<file path="src/rtl/twofish_dec_subkey_seq.sv">
// Twofish decryption subkey sequencer: builds the 40-word subkey table from an
// external pipelined H function, then streams it out in decryption order.
module twofish_dec_subkey_seq #(
  parameter int HF_LATENCY = 2
) (
  input  logic        clk,
  input  logic        rst,
  input  logic        key_load,
  output logic [5:0]  hf_index,
  input  logic [31:0] hf_k0,
  input  logic [31:0] hf_k1,
  output logic        busy,
  output logic        ready,
  input  logic        dec_start,
  output logic [31:0] sk_data,
  output logic        sk_valid,
  input  logic        sk_ready,
  output logic        sk_last
);

  typedef enum logic [1:0] {S_IDLE, S_BUILD, S_READY, S_STREAM} state_t;

  state_t      state_q, state_d;
  logic [4:0]  hf_index_q, hf_index_d;
  logic        issue_q, issue_d;
  logic        cap_done_q, cap_done_d;
  logic [HF_LATENCY-1:0] dl_vld_q, dl_vld_d;
  logic [4:0]  dl_idx_q [HF_LATENCY];
  logic [4:0]  dl_idx_d [HF_LATENCY];
  logic [5:0]  pos_q, pos_d;
  logic [31:0] sk_data_q, sk_data_d;
  logic        sk_valid_q, sk_valid_d;
  logic        sk_last_q, sk_last_d;
  logic        cap_en;
  logic [4:0]  cap_pair;
  logic [31:0] sk_table [40];

  // Stream position -> table address: K4..K7, pairs 19 down to 4, then K0..K3.
  function automatic logic [5:0] stream_addr(input logic [5:0] p);
    logic [5:0] q;
    q = p - 6'd4;
    if (p < 6'd4)       return p + 6'd4;
    else if (p < 6'd36) return 6'd38 - {q[5:1], 1'b0} + {5'd0, q[0]};
    else                return p - 6'd36;
  endfunction

  always_comb begin
    state_d    = state_q;
    hf_index_d = hf_index_q;
    issue_d    = issue_q;
    cap_done_d = cap_done_q;
    pos_d      = pos_q;
    sk_data_d  = sk_data_q;
    sk_valid_d = sk_valid_q;
    sk_last_d  = sk_last_q;

    dl_vld_d[0] = (state_q == S_BUILD) && issue_q;
    dl_idx_d[0] = hf_index_q;
    for (int k = 1; k < HF_LATENCY; k++) begin
      dl_vld_d[k] = dl_vld_q[k-1];
      dl_idx_d[k] = dl_idx_q[k-1];
    end

    cap_en   = dl_vld_q[HF_LATENCY-1] && (state_q == S_BUILD) && !key_load;
    cap_pair = dl_idx_q[HF_LATENCY-1];
    if (cap_en && cap_pair == 5'd19) cap_done_d = 1'b1;

    case (state_q)
      S_BUILD: begin
        if (issue_q) begin
          if (hf_index_q == 5'd19) issue_d = 1'b0;
          else                     hf_index_d = hf_index_q + 5'd1;
        end
        if (cap_done_q) state_d = S_READY;
      end
      S_READY: begin
        if (dec_start) begin
          state_d    = S_STREAM;
          sk_data_d  = sk_table[stream_addr(6'd0)];
          sk_valid_d = 1'b1;
          sk_last_d  = 1'b0;
          pos_d      = 6'd1;
        end
      end
      S_STREAM: begin
        if (sk_valid_q && sk_ready) begin
          if (sk_last_q) begin
            sk_valid_d = 1'b0;
            sk_last_d  = 1'b0;
            state_d    = S_READY;
          end else begin
            sk_data_d = sk_table[stream_addr(pos_q)];
            sk_last_d = (pos_q == 6'd39);
            pos_d     = pos_q + 6'd1;
          end
        end
      end
      default: ;
    endcase

    // A new key always wins: restart the build and drop any stream or capture.
    if (key_load) begin
      state_d    = S_BUILD;
      hf_index_d = 5'd0;
      issue_d    = 1'b1;
      cap_done_d = 1'b0;
      dl_vld_d   = '0;
      sk_valid_d = 1'b0;
      sk_last_d  = 1'b0;
    end
  end

  always_ff @(posedge clk) begin
    if (rst) begin
      state_q    <= S_IDLE;
      hf_index_q <= 5'd0;
      issue_q    <= 1'b0;
      cap_done_q <= 1'b0;
      dl_vld_q   <= '0;
      for (int k = 0; k < HF_LATENCY; k++) dl_idx_q[k] <= 5'd0;
      pos_q      <= 6'd0;
      sk_data_q  <= 32'd0;
      sk_valid_q <= 1'b0;
      sk_last_q  <= 1'b0;
    end else begin
      state_q    <= state_d;
      hf_index_q <= hf_index_d;
      issue_q    <= issue_d;
      cap_done_q <= cap_done_d;
      dl_vld_q   <= dl_vld_d;
      for (int k = 0; k < HF_LATENCY; k++) dl_idx_q[k] <= dl_idx_d[k];
      pos_q      <= pos_d;
      sk_data_q  <= sk_data_d;
      sk_valid_q <= sk_valid_d;
      sk_last_q  <= sk_last_d;
    end
  end

  // Table contents need no reset; validity is tracked by the state machine.
  always_ff @(posedge clk) begin
    if (!rst && cap_en) begin
      sk_table[{1'b0, cap_pair} << 1]          <= hf_k0;
      sk_table[({1'b0, cap_pair} << 1) | 6'd1] <= hf_k1;
    end
  end

  assign hf_index = {1'b0, hf_index_q};
  assign busy     = (state_q == S_BUILD);
  assign ready    = (state_q == S_READY);
  assign sk_data  = sk_data_q;
  assign sk_valid = sk_valid_q;
  assign sk_last  = sk_last_q;

endmodule
</file>
<file path="config.mk">
export PLATFORM = asap7
export DESIGN_NAME = twofish_dec_subkey_seq
export DESIGN_NICKNAME = d
export VERILOG_FILES = /design/src/rtl/twofish_dec_subkey_seq.sv
export SDC_FILE = /design/constraint.sdc
export NUM_CORES = 1
export LEC_CHECK = 0
export ABC_AREA = 1
export BUFFER_PORTS_ARGS = -buffer_cell BUFx2_ASAP7_75t_R
export CAP_MARGIN = 20
export CORE_UTILIZATION = 40
export CORNER = BC
export DETAILED_ROUTE_END_ITERATION = 8
export GPL_ROUTABILITY_DRIVEN = 0
export PLACE_DENSITY = 0.61
export SETUP_SLACK_MARGIN = 15.0
export SYNTH_ARGS = -nofsm -noshare
export SYNTH_HDL_FRONTEND = slang
export SYNTH_SLANG_ARGS = --single-unit
</file>
<file path="constraint.sdc">
# times in ps, capacitances in fF
create_clock -name clk -period 260 [get_ports clk]
set_input_delay 52 -clock clk [delete_from_list [all_inputs] [get_ports clk]]
set_output_delay 52 -clock clk [all_outputs]
set_load 1 [all_outputs]
</file>
<file path="asap7_excerpts/config.mk">
# Excerpt of asap7/config.mk
# The design's config.mk overrides what is set with ?=.
export DONT_USE_CELLS          = *x1p*_ASAP7* *xp*_ASAP7*
export DONT_USE_CELLS          += SDF* ICG*
export MIN_ROUTING_LAYER       ?= M2
export MIN_CLK_ROUTING_LAYER   ?= M4
export MAX_ROUTING_LAYER       ?= M7
</file>
<file path="asap7_excerpts/tech.lef">
# Excerpt of asap7/lef/asap7_tech_1x_201209.lef
LAYER M2
  TYPE ROUTING ;
  DIRECTION HORIZONTAL ;
  WIDTH 0.018 ;
  PITCH 0.045 0.036 ;
END M2
LAYER M3
  TYPE ROUTING ;
  DIRECTION VERTICAL ;
  PITCH 0.036 ;
  WIDTH 0.018 ;
END M3
LAYER M4
  TYPE ROUTING ;
  DIRECTION HORIZONTAL ;
  PITCH 0.048 ;
  WIDTH 0.024 ;
END M4
LAYER M5
  TYPE ROUTING ;
  DIRECTION VERTICAL ;
  PITCH 0.048 ;
  WIDTH 0.024 ;
END M5
LAYER M6
  TYPE ROUTING ;
  DIRECTION HORIZONTAL ;
  PITCH 0.064 ;
  WIDTH 0.032 ;
END M6
LAYER M7
  TYPE ROUTING ;
  DIRECTION VERTICAL ;
  PITCH 0.064 ;
  WIDTH 0.032 ;
  TYPE ROUTING ;
  DIRECTION VERTICAL ;
END M7
# Excerpt of asap7/lef/asap7sc7p5t_28_R_1x_220121a.lef
SITE asap7sc7p5t
  CLASS CORE ;
  SIZE 0.054 BY 0.270 ;
END asap7sc7p5t
</file>
<file path="asap7_excerpts/setRC.tcl">
# Excerpt of asap7/setRC.tcl
# kohm/um and fF/um, for estimates until the routed wires are extracted.
set_layer_rc -layer M2 -resistance 4.62311E-02 -capacitance 1.84542E-01
set_layer_rc -layer M3 -resistance 3.63251E-02 -capacitance 1.53955E-01
set_layer_rc -layer M4 -resistance 2.03083E-02 -capacitance 1.89434E-01
set_layer_rc -layer M5 -resistance 1.93005E-02 -capacitance 1.71593E-01
set_layer_rc -layer M6 -resistance 1.18619E-02 -capacitance 1.76146E-01
set_layer_rc -layer M7 -resistance 1.25311E-02 -capacitance 1.47030E-01
set_wire_rc -signal -resistance 3.23151E-02 -capacitance 1.73323E-01
set_wire_rc -clock -resistance 5.13971E-02 -capacitance 1.44549E-01
</file>
<file path="asap7_excerpts/cells.lib">
/* Parts of the Liberty data used for synthesis and timing (excerpt, values as in the source). It
   holds, for a selection of cell families, the type with the most total area after synthesis of run
   1. It also covers part of the worst setup path after layout of run 1. Delay tables are given for
   some arcs of that path. Of an arc's conditions, only those that set its delay on the path are
   kept. Units and nominal conditions, the same in each file, are given once. Everything else is
   left out. */
/* asap7/lib/NLDM/asap7sc7p5t_AO_RVT_FF_nldm_211120.lib.gz */
library (asap7sc7p5t_AO_RVT_FF_nldm_211120) {
  delay_model : table_lookup;
  capacitive_load_unit (1,ff);
  leakage_power_unit : "1pW";
  time_unit : "1ps";
  voltage_unit : "1V";
  input_threshold_pct_fall : 50;
  input_threshold_pct_rise : 50;
  nom_temperature : 0;
  nom_voltage : 0.77;
  output_threshold_pct_fall : 50;
  output_threshold_pct_rise : 50;
  slew_lower_threshold_pct_fall : 10;
  slew_lower_threshold_pct_rise : 10;
  slew_upper_threshold_pct_fall : 90;
  slew_upper_threshold_pct_rise : 90;
  operating_conditions (PVT_0P77V_0C) {
    process : 1;
    temperature : 0;
    voltage : 0.77;
  }
  lu_table_template (delay_template_7x7_x1) {
    variable_1 : input_net_transition;
    variable_2 : total_output_net_capacitance;
  }
  cell (AO21x1_ASAP7_75t_R) {
    area : 0.08748;
    leakage_power () {
      value : 82.0151;
    }
    pin (Y) {
      direction : output;
      function : "(A1 * A2) + (B)";
    }
    pin (A1) {
      direction : input;
      capacitance : 0.620008;
    }
    pin (A2) {
      direction : input;
      capacitance : 0.634173;
    }
    pin (B) {
      direction : input;
      capacitance : 0.634463;
    }
  }
  cell (AOI21x1_ASAP7_75t_R) {
    area : 0.11664;
    pin (Y) {
      direction : output;
      function : "(!A1 * !B) + (!A2 * !B)";
      timing () {
        related_pin : "A2";
        timing_sense : negative_unate;
        timing_type : combinational;
        cell_rise (delay_template_7x7_x1) {
          index_1 ("5, 10, 20, 40, 80, 160, 320");
          index_2 ("0.36, 0.72, 1.44, 2.88, 5.76, 11.52, 23.04");
          values ( \
            "6.61904, 7.57595, 9.43794, 13.1391, 20.4504, 35.0378, 64.2007", \
            "7.76555, 8.77546, 10.6628, 14.3608, 21.6687, 36.3202, 65.4578", \
            "9.39493, 10.5845, 12.7651, 16.7629, 24.143, 38.7732, 67.8957", \
            "11.7534, 13.1869, 15.8286, 20.4805, 28.7235, 43.594, 72.5818", \
            "15.2158, 17.0023, 20.3459, 26.1667, 36.0269, 52.7429, 82.5106", \
            "20.6427, 22.9044, 27.1395, 34.3163, 46.5634, 66.3428, 100.886", \
            "29.273, 32.1719, 37.6842, 47.0505, 62.379, 87.3435, 128.041" \
          );
        }
      }
    }
    pin (A1) {
      direction : input;
      capacitance : 1.23979;
    }
    pin (A2) {
      direction : input;
      capacitance : 1.08977;
    }
    pin (B) {
      direction : input;
      capacitance : 1.24162;
    }
  }
}
/* asap7/lib/NLDM/asap7sc7p5t_INVBUF_RVT_FF_nldm_220122.lib.gz */
library (asap7sc7p5t_INVBUF_RVT_FF_nldm_211120) {
  lu_table_template (delay_template_7x7_x1) {
    variable_1 : input_net_transition;
    variable_2 : total_output_net_capacitance;
  }
  cell (BUFx6f_ASAP7_75t_R) {
    area : 0.1458;
    pin (Y) {
      direction : output;
      function : "A";
      timing () {
        related_pin : "A";
        timing_sense : positive_unate;
        timing_type : combinational;
        cell_fall (delay_template_7x7_x1) {
          index_1 ("5, 10, 20, 40, 80, 160, 320");
          index_2 ("2.88, 5.76, 11.52, 23.04, 46.08, 92.16, 184.32");
          values ( \
            "11.6621, 13.293, 16.0337, 20.8956, 30.1405, 48.369, 84.7359", \
            "13.3651, 14.9841, 17.745, 22.5971, 31.841, 50.0699, 86.4332", \
            "16.4406, 18.0847, 20.795, 25.6444, 34.9128, 53.1437, 89.5148", \
            "20.8547, 22.59, 25.426, 30.38, 39.6808, 57.9089, 94.2168", \
            "27.0463, 28.9333, 31.9833, 37.1106, 46.4456, 64.7215, 101.006", \
            "35.7222, 37.8226, 41.1084, 46.4533, 55.8543, 74.0139, 110.301", \
            "48.2373, 50.5824, 54.2681, 60.1279, 69.7688, 87.9994, 124.265" \
          );
        }
      }
    }
    pin (A) {
      direction : input;
      capacitance : 1.33316;
    }
  }
}
/* asap7/lib/NLDM/asap7sc7p5t_OA_RVT_FF_nldm_211120.lib.gz */
library (asap7sc7p5t_OA_RVT_FF_nldm_211120) {
  cell (OA21x2_ASAP7_75t_R) {
    area : 0.10206;
    leakage_power () {
      value : 118.393;
    }
    pin (Y) {
      direction : output;
      function : "(A1 * B) + (A2 * B)";
    }
    pin (A1) {
      direction : input;
      capacitance : 0.618357;
    }
    pin (A2) {
      direction : input;
      capacitance : 0.64849;
    }
    pin (B) {
      direction : input;
      capacitance : 0.636321;
    }
  }
}
/* asap7/lib/NLDM/asap7sc7p5t_SIMPLE_RVT_FF_nldm_211120.lib.gz */
library (asap7sc7p5t_SIMPLE_RVT_FF_nldm_250407) {
  lu_table_template (delay_template_7x7) {
    variable_1 : input_net_transition;
    variable_2 : total_output_net_capacitance;
  }
  cell (NAND2x1_ASAP7_75t_R) {
    area : 0.08748;
    cell_leakage_power : 73.0228;
    leakage_power () {
      value : 73.0228;
    }
    pin (Y) {
      direction : output;
      function : "(!A) + (!B)";
    }
    pin (A) {
      direction : input;
      capacitance : 1.07898;
    }
    pin (B) {
      direction : input;
      capacitance : 1.08055;
    }
  }
  cell (NOR2x1_ASAP7_75t_R) {
    area : 0.08748;
    cell_leakage_power : 45.8729;
    leakage_power () {
      value : 45.8729;
    }
    pin (Y) {
      direction : output;
      function : "(!A * !B)";
    }
    pin (A) {
      direction : input;
      capacitance : 1.08944;
    }
    pin (B) {
      direction : input;
      capacitance : 1.10419;
    }
  }
  cell (XNOR2x2_ASAP7_75t_R) {
    area : 0.16038;
    pin (Y) {
      direction : output;
      function : "(A * B) + (!A * !B)";
      timing () {
        related_pin : "A";
        timing_sense : negative_unate;
        timing_type : combinational;
        when : "!B";
        cell_fall (delay_template_7x7) {
          index_1 ("5, 10, 20, 40, 80, 160, 320");
          index_2 ("1.44, 2.88, 5.76, 11.52, 23.04, 46.08, 92.16");
          values ( \
            "24.3923, 26.9705, 31.2209, 38.5951, 52.3085, 79.1739, 132.686", \
            "25.8455, 28.4222, 32.6686, 40.0431, 53.757, 80.6334, 134.165", \
            "28.2334, 30.7988, 35.0457, 42.4132, 56.1296, 83.0013, 136.508", \
            "31.4746, 34.0404, 38.2794, 45.6578, 59.3704, 86.2208, 139.728", \
            "35.9253, 38.4857, 42.7374, 50.1081, 63.826, 90.6592, 144.152", \
            "41.8263, 44.3964, 48.6466, 56.0365, 69.7574, 96.5921, 150.071", \
            "49.7777, 52.2602, 56.5202, 63.9578, 77.6851, 104.574, 158.075" \
          );
        }
      }
    }
    pin (A) {
      direction : input;
      capacitance : 1.08224;
    }
    pin (B) {
      direction : input;
      capacitance : 1.01434;
    }
  }
}
/* asap7/lib/NLDM/asap7sc7p5t_SEQ_RVT_FF_nldm_220123.lib */
library (asap7sc7p5t_SEQ_RVT_FF_nldm_220123) {
  cell (DFFHQNx1_ASAP7_75t_R) {
    area : 0.2916;
    leakage_power () {
      value : 150.698;
    }
    pin (QN) {
      direction : output;
      function : "IQN";
    }
    pin (CLK) {
      direction : input;
      capacitance : 0.52201;
    }
    pin (D) {
      direction : input;
      capacitance : 0.62135;
    }
    ff (IQN,IQNN) {
      clocked_on : "CLK";
      next_state : "!D";
    }
  }
}
</file>
; ---- Cells and area after synthesis of run 1, for the excerpt's cell types
[synth_cell_usage]
columns = lib_cell, count, area_um2
row1 = DFFHQNx1, 1341, 391.036
row2 = NOR2x1, 1539, 134.632
row3 = AO21x1, 1374, 120.198
row4 = OA21x2, 719, 73.381
row5 = NAND2x1, 623, 54.500
row6 = AOI21x1, 196, 22.861
row7 = BUFx6f, 6, 0.875
row8 = XNOR2x2, 1, 0.160
row9 = other types (23), 2025, 158.630
row10 = all cells, 7824, 956.273

; ---- Worst setup path after layout of run 1, arc by arc
; Loads are pin plus wire capacitance. Wire resistance can move a delay away from a plain table lookup.
[layout_launch]
path_kind = reg2reg
launch_clock_arrival_ps = 76.5
[layout_arcs]
columns = lib_cell, arc, edge_in_out, wire_delay_in_ps, input_transition_ps, fanout, load_cap_fF, arc_delay_ps
row1 = DFFHQNx2, CLK->QN, rise->rise, 0.0, 13.1, 4, 4.64, 49.3
row2 = XOR2x1, B->Y, rise->rise, 0.2, 26.4, 2, 2.38, 22.0
row3 = XNOR2x2, A->Y, rise->fall, 0.3, 22.0, 5, 8.76, 38.5
row4 = BUFx6f, A->Y, fall->fall, 1.0, 28.5, 30, 41.14, 20.7
row5 = NOR2x1, A->Y, fall->rise, 39.9, 127.5, 1, 0.69, 15.8
row6 = AO21x1, B->Y, rise->rise, 0.0, 21.9, 1, 2.53, 19.2
row7 = AOI21x1, A2->Y, rise->fall, 0.6, 20.2, 1, 1.23, 9.5
row8 = AOI21x1, A2->Y, fall->rise, 0.1, 17.8, 1, 1.44, 12.3
row9 = OAI21x1, B->Y, rise->fall, 0.1, 35.4, 1, 1.21, 13.2
row10 = AOI21x1, A2->Y, fall->rise, 0.1, 15.6, 1, 0.68, 9.7
[layout_capture]
arrival_ps = 329.1
t_required_ps = 322.1
slack_ps = -7.0

==> results of run 1 <==
==> sequential cells by signal, indices dropped and copies added (netlist names) <==
signal and count:
hf_index_q 5, sk_valid 1, pos_q 6, issue_q 1, cap_done_q 1, sk_last 1, dl_idx_q 10, sk_data 32
sk_table 1280, state_q 2, dl_vld_q 2
==> cell families after synthesis <==
family,after synthesis,share of synthesized area [%]
AOI/OAI and AO/OA,2780,28.84
and+or+nand+nor,2381,21.81
other,1,0.004574
xor gates and xnor gates,3,0.05184
DFF,1341,40.89
buffers and inverters,1318,8.401
==> worst register-to-register path, delay by kind of cell, from the launching register on <==
kind | cells | stage delay (ps)
buffers and inverters | 1 | 22
DFF | 1 | 49
xor gates and xnor gates | 2 | 61
and+or+nand+nor | 1 | 56
AOI/OAI and AO/OA | 5 | 65
==> worst min-delay path by stage <==
stage	start	end	slack [ps]
finish	hf_k1[3]	sk_table[3][3]$_DFFE_PP_	14
global route	hf_k1[3]	sk_table[3][3]$_DFFE_PP_	7
CTS	hf_k1[27]	sk_table[9][27]$_DFFE_PP_	0.004
detailed placement	dl_vld_q[0]$_SDFF_PP0_	dl_vld_q[1]$_SDFF_PP0_	33
global placement	dl_vld_q[0]$_SDFF_PP0_	dl_vld_q[1]$_SDFF_PP0_	33
floorplan	dl_vld_q[0]$_SDFF_PP0_	dl_vld_q[1]$_SDFF_PP0_	33
==> area by class of cell <==
class | count | area, um^2 | area share [%]
Tie cell | 1 | 0.04374 | 0.004152
Clock inverter | 18 | 3.003 | 0.2851
Multi-Input combinational cell | 5164 | 489.7 | 46.49
Inverter | 610 | 26.87 | 2.551
Tap cell | 451 | 13.15 | 1.248
Clock buffer | 109 | 38.20 | 3.626
Timing Repair Buffer | 760 | 91.31 | 8.668
Sequential cell | 1341 | 391.1 | 37.13
==> what timing repair did <==
action                                 4_1_cts  5_1_grt
gates resized for setup                     55      145
cloned                                       4       20
endpoints found under the hold margin      374        0
setup endpoints to repair                   76      183
pin swaps                                   28       39
hold buffers                                75        0
setup buffers                               29       51
==> routing by layer <==
| metal | vias to the layer above | wire length (um) |
|---|---|---|
| M7 | - | 0 |
| M6 | 0 | 10 |
| M5 | 4 | 353 |
| M4 | 244 | 1921 |
| M3 | 2839 | 11580 |
| M2 | 37252 | 9610 |
| M1 | 25331 | - |
==> metrics by stage <==
stage | cell area [um^2] | hold WS [ps] | std cells
3_3_place_gp | 982.9 | 33.22 | 8148
5_1_grt | 1053 | 6.838 | 8454
4_1_cts | 1036 | 0.003678 | 8383
3_5_place_dp | 982.9 | 33.06 | 8148
2_1_floorplan | 956.3 | 32.71 | 7824
6_report | 1053 | 14.27 | 8454
==> placed cells by master (no fill, tap or decap), types with 9 or more instances in the layout <==
| cell | count |
|---|---|
| BUFx2 | 187 |
| BUFx12f | 56 |
| OR2x2 | 90 |
| NAND2x2 | 23 |
| AND3x1 | 31 |
| OA21x2 | 719 |
| BUFx6f | 231 |
| NAND2x1 | 600 |
| AO21x1 | 1374 |
| AND2x2 | 75 |
| BUFx16f | 17 |
| AOI21x1 | 196 |
| INVx1 | 603 |
| NOR2x2 | 42 |
| BUFx12 | 9 |
| BUFx3 | 256 |
| OAI21x1 | 454 |
| DFFHQNx1 | 1336 |
| INVx3 | 12 |
| NOR2x1 | 1498 |
| BUFx24 | 76 |
| AOI211x1 | 35 |
| BUFx4f | 30 |
==> where the power goes <==
part	switching, mW	internal, mW
combinational	0.209	0.0692
clock	2.92	4.40
sequential	0.00694	7.76
==> impl_metrics.tcl, run 1 <==
set metrics [dict create \
    status "finished, violations left" \
    failed_checks "setup timing" \
    worstSetupEndpoint "sk_data[11]$_SDFFE_PP0P_" \
    syn_nets 7893 \
    drtPass1Iterations 4 \
    hold_violations 0 \
    ant_nets 0 \
    crit_path_start "pos_q[5]$_SDFFE_PP0P_" \
    grt_pass1_wl_um 33770 \
    worst-path-stages 9 \
    slew_viol_final 0 \
    grt.busiest_layer "M2" \
    synth_cell_types 31 \
    numClockSinks 1341 \
    postSynthCellCount 7824 \
    crit_type "reg2reg" \
    avgSynthCellArea_um2 0.1222 \
    synthesis.area_um2 956.3 \
    via_per_inst 7.768 \
    grt_util_all_layers_pct 10.34 \
    drv_cap 0 \
    gr-total-overflow 0 \
    reg2reg_depth 9 \
    areaGrowthSynthToFinish_pct 10.16 \
    fmax_mhz 3745 \
    netlist_top_cells_area "DFFHQNx1 41%, NOR2x1 14%, AO21x1 13%" \
    drc 0 \
    cp_cell_sequence "XOR2x1 > XNOR2x2 > BUFx6f > NOR2x1 > AO21x1 > AOI21x1 > AOI21x1 > OAI21x1 > AOI21x1" \
    finalClockSkew_ps 12.66 \
    via_count 65670 \
    rrSetupSlack_ps -7 \
    root_buffer "BUFx16f" \
    critPathRequiredTime_ps 322 \
    netlist_top_cells_count "1,539 x NOR2x1, 1,374 x AO21x1, 1,341 x DFFHQNx1" \
    totalWireLength_um 23470 \
    whs_path_depth 2 \
    layout-drive-gt1-share_pct 23.32 \
    critPathTopFamily "compound AO/OA/AOI/OAI gates" \
    power_mw 15.37 \
    grtUsagem3_pct 21.43 \
    drtIter0Drc 1190 \
    antennaDiodeCount 0 \
    synth_most_common_cell "NOR2x1" \
    fin_util_pct 44.40 \
    cts_buffers 71 \
    slew_headroom_pct 30.37 \
    grt_max_degree 50 \
    setup_viol 9 \
    cp_common_cell "AOI21x1" \
    crit_buf_inv 1 \
    io_pins 111 \
    core_um2 2372 \
    dieWidth_um 50.89 \
    io_buffers 109 \
    grt.m4_usage_pct 1.894 \
    synth_seq_area_share_pct 40.89 \
    r2r-start "pos_q[5]$_SDFFE_PP0P_" \
    synth_top_area_share_pct 40.89 \
    grt_pass1_vias 57061 \
    arrival_ps 329 \
    grt_setup_unrepaired "yes" \
    setup_slack_ps -6.988 \
    final.fill_count 11388 \
    r2r_end "sk_data[11]$_SDFFE_PP0P_" \
    fp-row-count 180 \
    hold_class "in2reg" \
    cts_tree "built" \
    yosysWarnings 1 \
    fin_crit_ps 267.0 \
    gr-usage-m2_pct 25.47 \
    clockBufferDepth 3 \
    async_flop_share_pct 0 \
    p_leak_nw 830.9 \
    dpl_worst_slack_ps -0.01410 \
    die_h_um 50.89 \
    start_util_pct 40.31 \
    cpMaxStageDelayCell "DFFHQNx2" \
    power_density_nw_per_um2 14590 \
    wl_per_cell_um 2.777 \
    worstPathMaxFanout 30 \
    dieArea_um2 2590 \
    end_kind "flip-flop" \
    htree_levels 3 \
    synth_top_area_cell "DFFHQNx1" \
    slowest_delay_ps 49 \
    period_share_pct 102.7 \
    dpl.hpwl_um 15570 \
    synth.ff_latch_count 1341 \
    cts.reportedPaths.clkPinSlew_ps 17 \
    clk_latency_ps 79 \
    finalSetupTns_ps -24.79 \
    start_kind "flip-flop" \
    ys.flop_type "DFFHQNx1" \
    vdd.ir_drop.worst_uv 6800 \
    fin_nets 8018 \
    worst_pin_slew_ps 222.8 \
]
Power figures use the tool's default switching activity.
==> inputs of run 2 (changes only) <==
--- a/config.mk
+++ b/config.mk
@@ -8,12 +8,13 @@
 export ABC_AREA = 1
 export BUFFER_PORTS_ARGS = -buffer_cell BUFx2_ASAP7_75t_R
 export CAP_MARGIN = 20
-export CORE_UTILIZATION = 40
+export CORE_UTILIZATION = 25
 export CORNER = BC
 export DETAILED_ROUTE_END_ITERATION = 8
 export GPL_ROUTABILITY_DRIVEN = 0
-export PLACE_DENSITY = 0.61
+export PLACE_DENSITY = 0.44
 export SETUP_SLACK_MARGIN = 15.0
+export SLEW_MARGIN = 20
 export SYNTH_ARGS = -nofsm -noshare
 export SYNTH_HDL_FRONTEND = slang
 export SYNTH_SLANG_ARGS = --single-unit
==> impl_metrics.tcl, run 2 (same netlist as run 1, synthesis figures left out) <==
set metrics [dict create \
    mostFrequentLayoutCells "1,514 x NOR2x1, 1,372 x AO21x1, 1,330 x DFFHQNx1, 719 x OA21x2, 606 x NAND2x1" \
    setup_slack_ps -6.526 \
    grt_pass1_wl_um 37770 \
    areaGrowthSynthToFinish_pct 12.42 \
    drv_cap 0 \
    crit_buf_inv 4 \
    fin_crit_ps 266.5 \
    via_per_inst 7.518 \
    hold_class "in2reg" \
    cpMaxStageDelayCell "DFFHQNx2" \
    fp-row-count 228 \
    antennaDiodeCount 0 \
    via_count 66524 \
    vdd.ir_drop.worst_uv 7627 \
    ant_nets 0 \
    power_density_nw_per_um2 14650 \
    seqPwrFrac_pct 49.4 \
    grt_pass1_vias 57896 \
    wl_per_cell_um 3.049 \
    hold_violations 0 \
    finalClockSkew_ps 13.93 \
    drc 0 \
    dpl.hpwl_um 17910 \
    grt_setup_unrepaired "yes" \
    io_buffers 109 \
    p_sw_mw 3.208 \
    setup_viol 21 \
    dieWidth_um 63.85 \
    dieArea_um2 4076 \
    arrival_ps 339 \
    die_h_um 63.85 \
    swShare_pct 20.38 \
    cts_buffers 74 \
    gr-total-overflow 0 \
    critPathTopFamily "compound AO/OA/AOI/OAI gates" \
    final_common_cell "NOR2x1" \
    core_um2 3803 \
    cp_cell_sequence "BUFx3 > AOI211x1 > NOR2x2 > BUFx6f > BUFx4 > BUFx6f > AO21x1 > AO21x1 > AOI21x1 > OAI21x1 > AOI21x1" \
    layout-drive-gt1-share_pct 24.76 \
    hold_slack_ps 17.69 \
    p_int_mw 12.54 \
    slew_viol_final 0 \
    critPathRequiredTime_ps 332 \
    grt_util_all_layers_pct 7.570 \
    final.fill_count 16891 \
    slowest_delay_ps 51 \
    worstPathMaxFanout 11 \
    regMostFlops "sk_table" \
    status "finished, violations left" \
    htree_levels 3 \
    root_buffer "BUFx16f" \
    power_frac_clock_pct 48.6 \
    start_util_pct 25.15 \
    p_comb_share_pct 2.0 \
    failed_checks "setup timing" \
    crit_type "reg2reg" \
    cts_tree "built" \
    worst_pin_slew_ps 215.7 \
    clk_latency_ps 89 \
    totalWireLength_um 26980 \
    numClockSinks 1341 \
    largest_reg_flops 1280 \
    fin_nets 8172 \
    fmax_mhz 3752 \
    drtIter0Drc 939 \
    place_area_um2 992.3 \
    fin_util_pct 28.27 \
    p_leak_nw 845.4 \
    drtPass1Iterations 4 \
    io_pins 111 \
    grt_max_degree 59 \
    final_area_um2 1075 \
    clockBufferDepth 3 \
    slew_headroom_pct 32.60 \
    start_kind "flip-flop" \
    end_kind "flip-flop" \
    cts.reportedPaths.clkPinSlew_ps 16 \
    period_share_pct 102.5 \
]
run 2: layer usage:
metal / routed length, um / up-vias / track usage, %
M1: - / 25649 / -
M2: 12040 / 38376 / 18.94
M3: 13200 / 2287 / 15.72
M4: 1433 / 212 / 1.181
M5: 305 / 0 / 0.7129
M6: 0 / 0 / 0
M7: 0 / - / 0
run 2: path summary, 6_finish.rpt:
kind	slack, ps	to	cells past startpoint	from
max	-7	sk_data[14]$_SDFFE_PP0P_	11	pos_q[5]$_SDFFE_PP0P_
min	18	sk_table[9][2]$_DFFE_PP_	3	hf_k1[2]
max reg2reg	-7	sk_data[14]$_SDFFE_PP0P_	11	pos_q[5]$_SDFFE_PP0P_
min reg2reg	34	dl_idx_q[0][7]$_SDFF_PP0_	1	dl_idx_q[0][2]$_SDFF_PP0_
run 2: stage by stage:
stage | power (mW) | instances | TNS [ps] | setup WS [ps]
2_1_floorplan | 8.249 | 7824 | 0 | 16.61
3_3_place_gp | 8.308 | 8418 | -44.85 | -4.813
3_5_place_dp | 8.308 | 8418 | -46.37 | -5.196
4_1_cts | 15.87 | 8762 | -0.1230 | -0.1230
5_1_grt | 16.07 | 8849 | -259.7 | -12.89
6_report | 15.75 | 8849 | -58.46 | -6.526
run 2: worst reg2reg max path, stage delays in order, from the launching register on:
cell and delay (ps):
DFFHQNx2 51, BUFx3 22, AOI211x1 17, NOR2x2 16, BUFx6f 19, BUFx4 29
BUFx6f 23, AO21x1 20, AO21x1 19, AOI21x1 12, OAI21x1 14, AOI21x1 11
run 2: what timing repair did:
| action | CTS | global route |
|---|---|---|
| endpoints found under the setup margin | 119 | 389 |
| endpoints found under the hold margin | 783 | 0 |
| gates cloned | 7 | 17 |
| setup buffers | 49 | 70 |
| gates resized for setup | 180 | 103 |
| pin swaps | 38 | 34 |
| hold buffers | 152 | 0 |
run 2: power by group through the flow:
stage,Sequential (mW),Clock (mW),Combinational (mW)
4_1_cts,7.78,7.77,0.323
3_3_place_gp,8.05,0,0.258
5_1_grt,7.76,7.98,0.335
2_1_floorplan,8.05,0,0.199
3_5_place_dp,8.05,0,0.258
6_report,7.77,7.66,0.317
run 2: cell type report:
class	count	area, um^2	area share, %
clock buffer	120	40.77	3.792
clock inverter	16	1.662	0.1546
inverter	610	26.97	2.509
multi-input combinational	5165	488.6	45.45
sequential	1341	391.2	36.39
tap	686	20.00	1.861
tie	1	0.04374	0.004069
timing repair buffer	910	105.8	9.838
==> inputs of run 3 (changes only) <==
--- a/config.mk
+++ b/config.mk
@@ -8,6 +8,7 @@
 export ABC_AREA = 1
 export BUFFER_PORTS_ARGS = -buffer_cell BUFx2_ASAP7_75t_R
 export CAP_MARGIN = 20
+export CORE_ASPECT_RATIO = 1.4
 export CORE_UTILIZATION = 25
 export CORNER = BC
 export DETAILED_ROUTE_END_ITERATION = 8
==> impl_metrics.tcl, run 3 (same netlist as run 1, synthesis figures left out) <==
set metrics [dict create \
    status "finished, violations left" \
    failed_checks "setup timing" \
    crit_path_start "pos_q[3]$_SDFFE_PP0P_" \
    io_pins 111 \
    clockBufferDepth 3 \
    setup_slack_ps -8.086 \
    final.fill_count 17234 \
    worst_pin_slew_ps 133.4 \
    root_buffer "BUFx16f" \
    mostFrequentLayoutCells "1,520 x NOR2x1, 1,372 x AO21x1, 1,321 x DFFHQNx1, 719 x OA21x2, 592 x NAND2x1" \
    totalWireLength_um 27680 \
    slowest_delay_ps 49 \
    critPathRequiredTime_ps 341 \
    wl_per_cell_um 3.007 \
    layout-drive-gt1-share_pct 27.18 \
    end_kind "flip-flop" \
    grt_pass1_wl_um 38820 \
    drc 0 \
    numClockSinks 1341 \
    cts_buffers 69 \
    drtPass1Iterations 6 \
    fp-row-count 270 \
    grt_setup_unrepaired "yes" \
    dieWidth_um 54.27 \
    dpl.hpwl_um 18000 \
    cpMaxStageDelayCell "DFFHQNx2" \
    start_util_pct 25.12 \
    r2r-start "pos_q[3]$_SDFFE_PP0P_" \
    clk_latency_ps 93 \
    antennaDiodeCount 0 \
    fin_nets 8410 \
    areaGrowthSynthToFinish_pct 15.99 \
    period_share_pct 103.1 \
    dpl_worst_slack_ps -21.02 \
    vdd.ir_drop.worst_uv 7085 \
    regMostFlops "sk_table" \
    cp_common_cell "OAI21x1" \
    cts.reportedPaths.clkPinSlew_ps 21 \
    hold_violations 0 \
    largest_reg_flops 1280 \
    fin_crit_ps 268.1 \
    grt_pass1_vias 59443 \
    die_h_um 75.18 \
    htree_levels 3 \
    start_kind "flip-flop" \
    gr-total-overflow 0 \
    hold_slack_ps 29.35 \
    io_buffers 109 \
    hold_class "in2reg" \
    fin_util_pct 29.14 \
    drtIter0Drc 1063 \
    grt_util_all_layers_pct 7.843 \
    ant_nets 0 \
    slew_headroom_pct 58.30 \
    fmax_mhz 3730 \
    cts_tree "built" \
    dieArea_um2 4080 \
    setup_viol 22 \
    hp-start "hf_k1[21]" \
    slew_viol_final 0 \
    cp_cell_sequence "BUFx6f > BUFx6f > AOI211x1 > NOR2x2 > BUFx12f > BUFx12f > BUFx12f > BUFx6f > OAI21x1 > OAI21x1 > OAI21x1 > NOR2x1 > OAI21x1 > AOI21x1" \
    arrival_ps 349 \
    p_leak_nw 903.2 \
    via_count 67217 \
    crit_type "reg2reg" \
    via_per_inst 7.302 \
    power_density_nw_per_um2 13830 \
    core_um2 3807 \
    worstPathMaxFanout 7 \
    finalClockSkew_ps 17.19 \
    drv_cap 0 \
    grt_max_degree 52 \
    final_common_cell "NOR2x1" \
    power_mw 15.34 \
]
## run 3: area by class of cell
class                      count  area (um^2)  share of cell area [%]
tap                          812        23.68                   2.135
clock inverter                18        2.347                  0.2116
clock buffer                 105        36.71                   3.310
tie                            1      0.04374                0.003943
sequential                  1341        391.3                   35.28
timing repair buffer        1153        137.6                   12.40
timing repair inverter         1      0.07290                0.006572
inverter                     610        27.09                   2.442
multi-input combinational   5164        490.3                   44.21
## run 3: final timing paths
path         cells past startpoint  slack (ps)                   endpoint
max                             14          -8   sk_data[12]$_SDFFE_PP0P_
max reg2reg                     14          -8   sk_data[12]$_SDFFE_PP0P_
min reg2reg                      1          30  dl_idx_q[0][6]$_SDFF_PP0_
min                              4          29  sk_table[9][21]$_DFFE_PP_
## run 3: power by group
| part | internal, mW | total, mW | switching [mW] |
|---|---|---|---|
| clock | 4.26 | 7.22 | 2.96 |
| combinational | 0.118 | 0.351 | 0.232 |
| sequential | 7.76 | 7.77 | 0.00673 |
## run 3: metrics by stage
stage	area [um^2]	setup TNS (ps)	instances
after floorplan	956.3	0	7824
after global placement	1000	-253.3	8573
after detailed placement	1000	-381.2	8573
after CTS	1097	-118.1	9145
after global routing	1109	-365.1	9205
final	1109	-73.10	9205
## run 3: critical path: cells and delay by family (launching register included)
kind,cells,cell delay (ps)
compound gates,6,66
buf+inv,6,95
flops,1,49
simple gates,2,34
## run 3: metal layers
| layer | track usage [%] | routed length, um | vias up |
|---|---|---|---|
| M1 | - | - | 26113 |
| M3 | 17.23 | 14250 | 2309 |
| M2 | 18.43 | 11620 | 38568 |
| M5 | 0.9612 | 398 | 2 |
| M7 | 0 | 0 | - |
| M4 | 1.058 | 1414 | 225 |
| M6 | 0 | 0 | 0 |
## run 3: what timing repair did
| action | in CTS | in global routing |
|---|---|---|
| setup buffers | 113 | 48 |
| gates resized for setup | 374 | 106 |
| endpoints found under the setup margin | 552 | 160 |
| cloned | 40 | 12 |
| pin swaps | 103 | 76 |
| hold buffers | 296 | 0 |
| endpoints found under the hold margin | 936 | 0 |
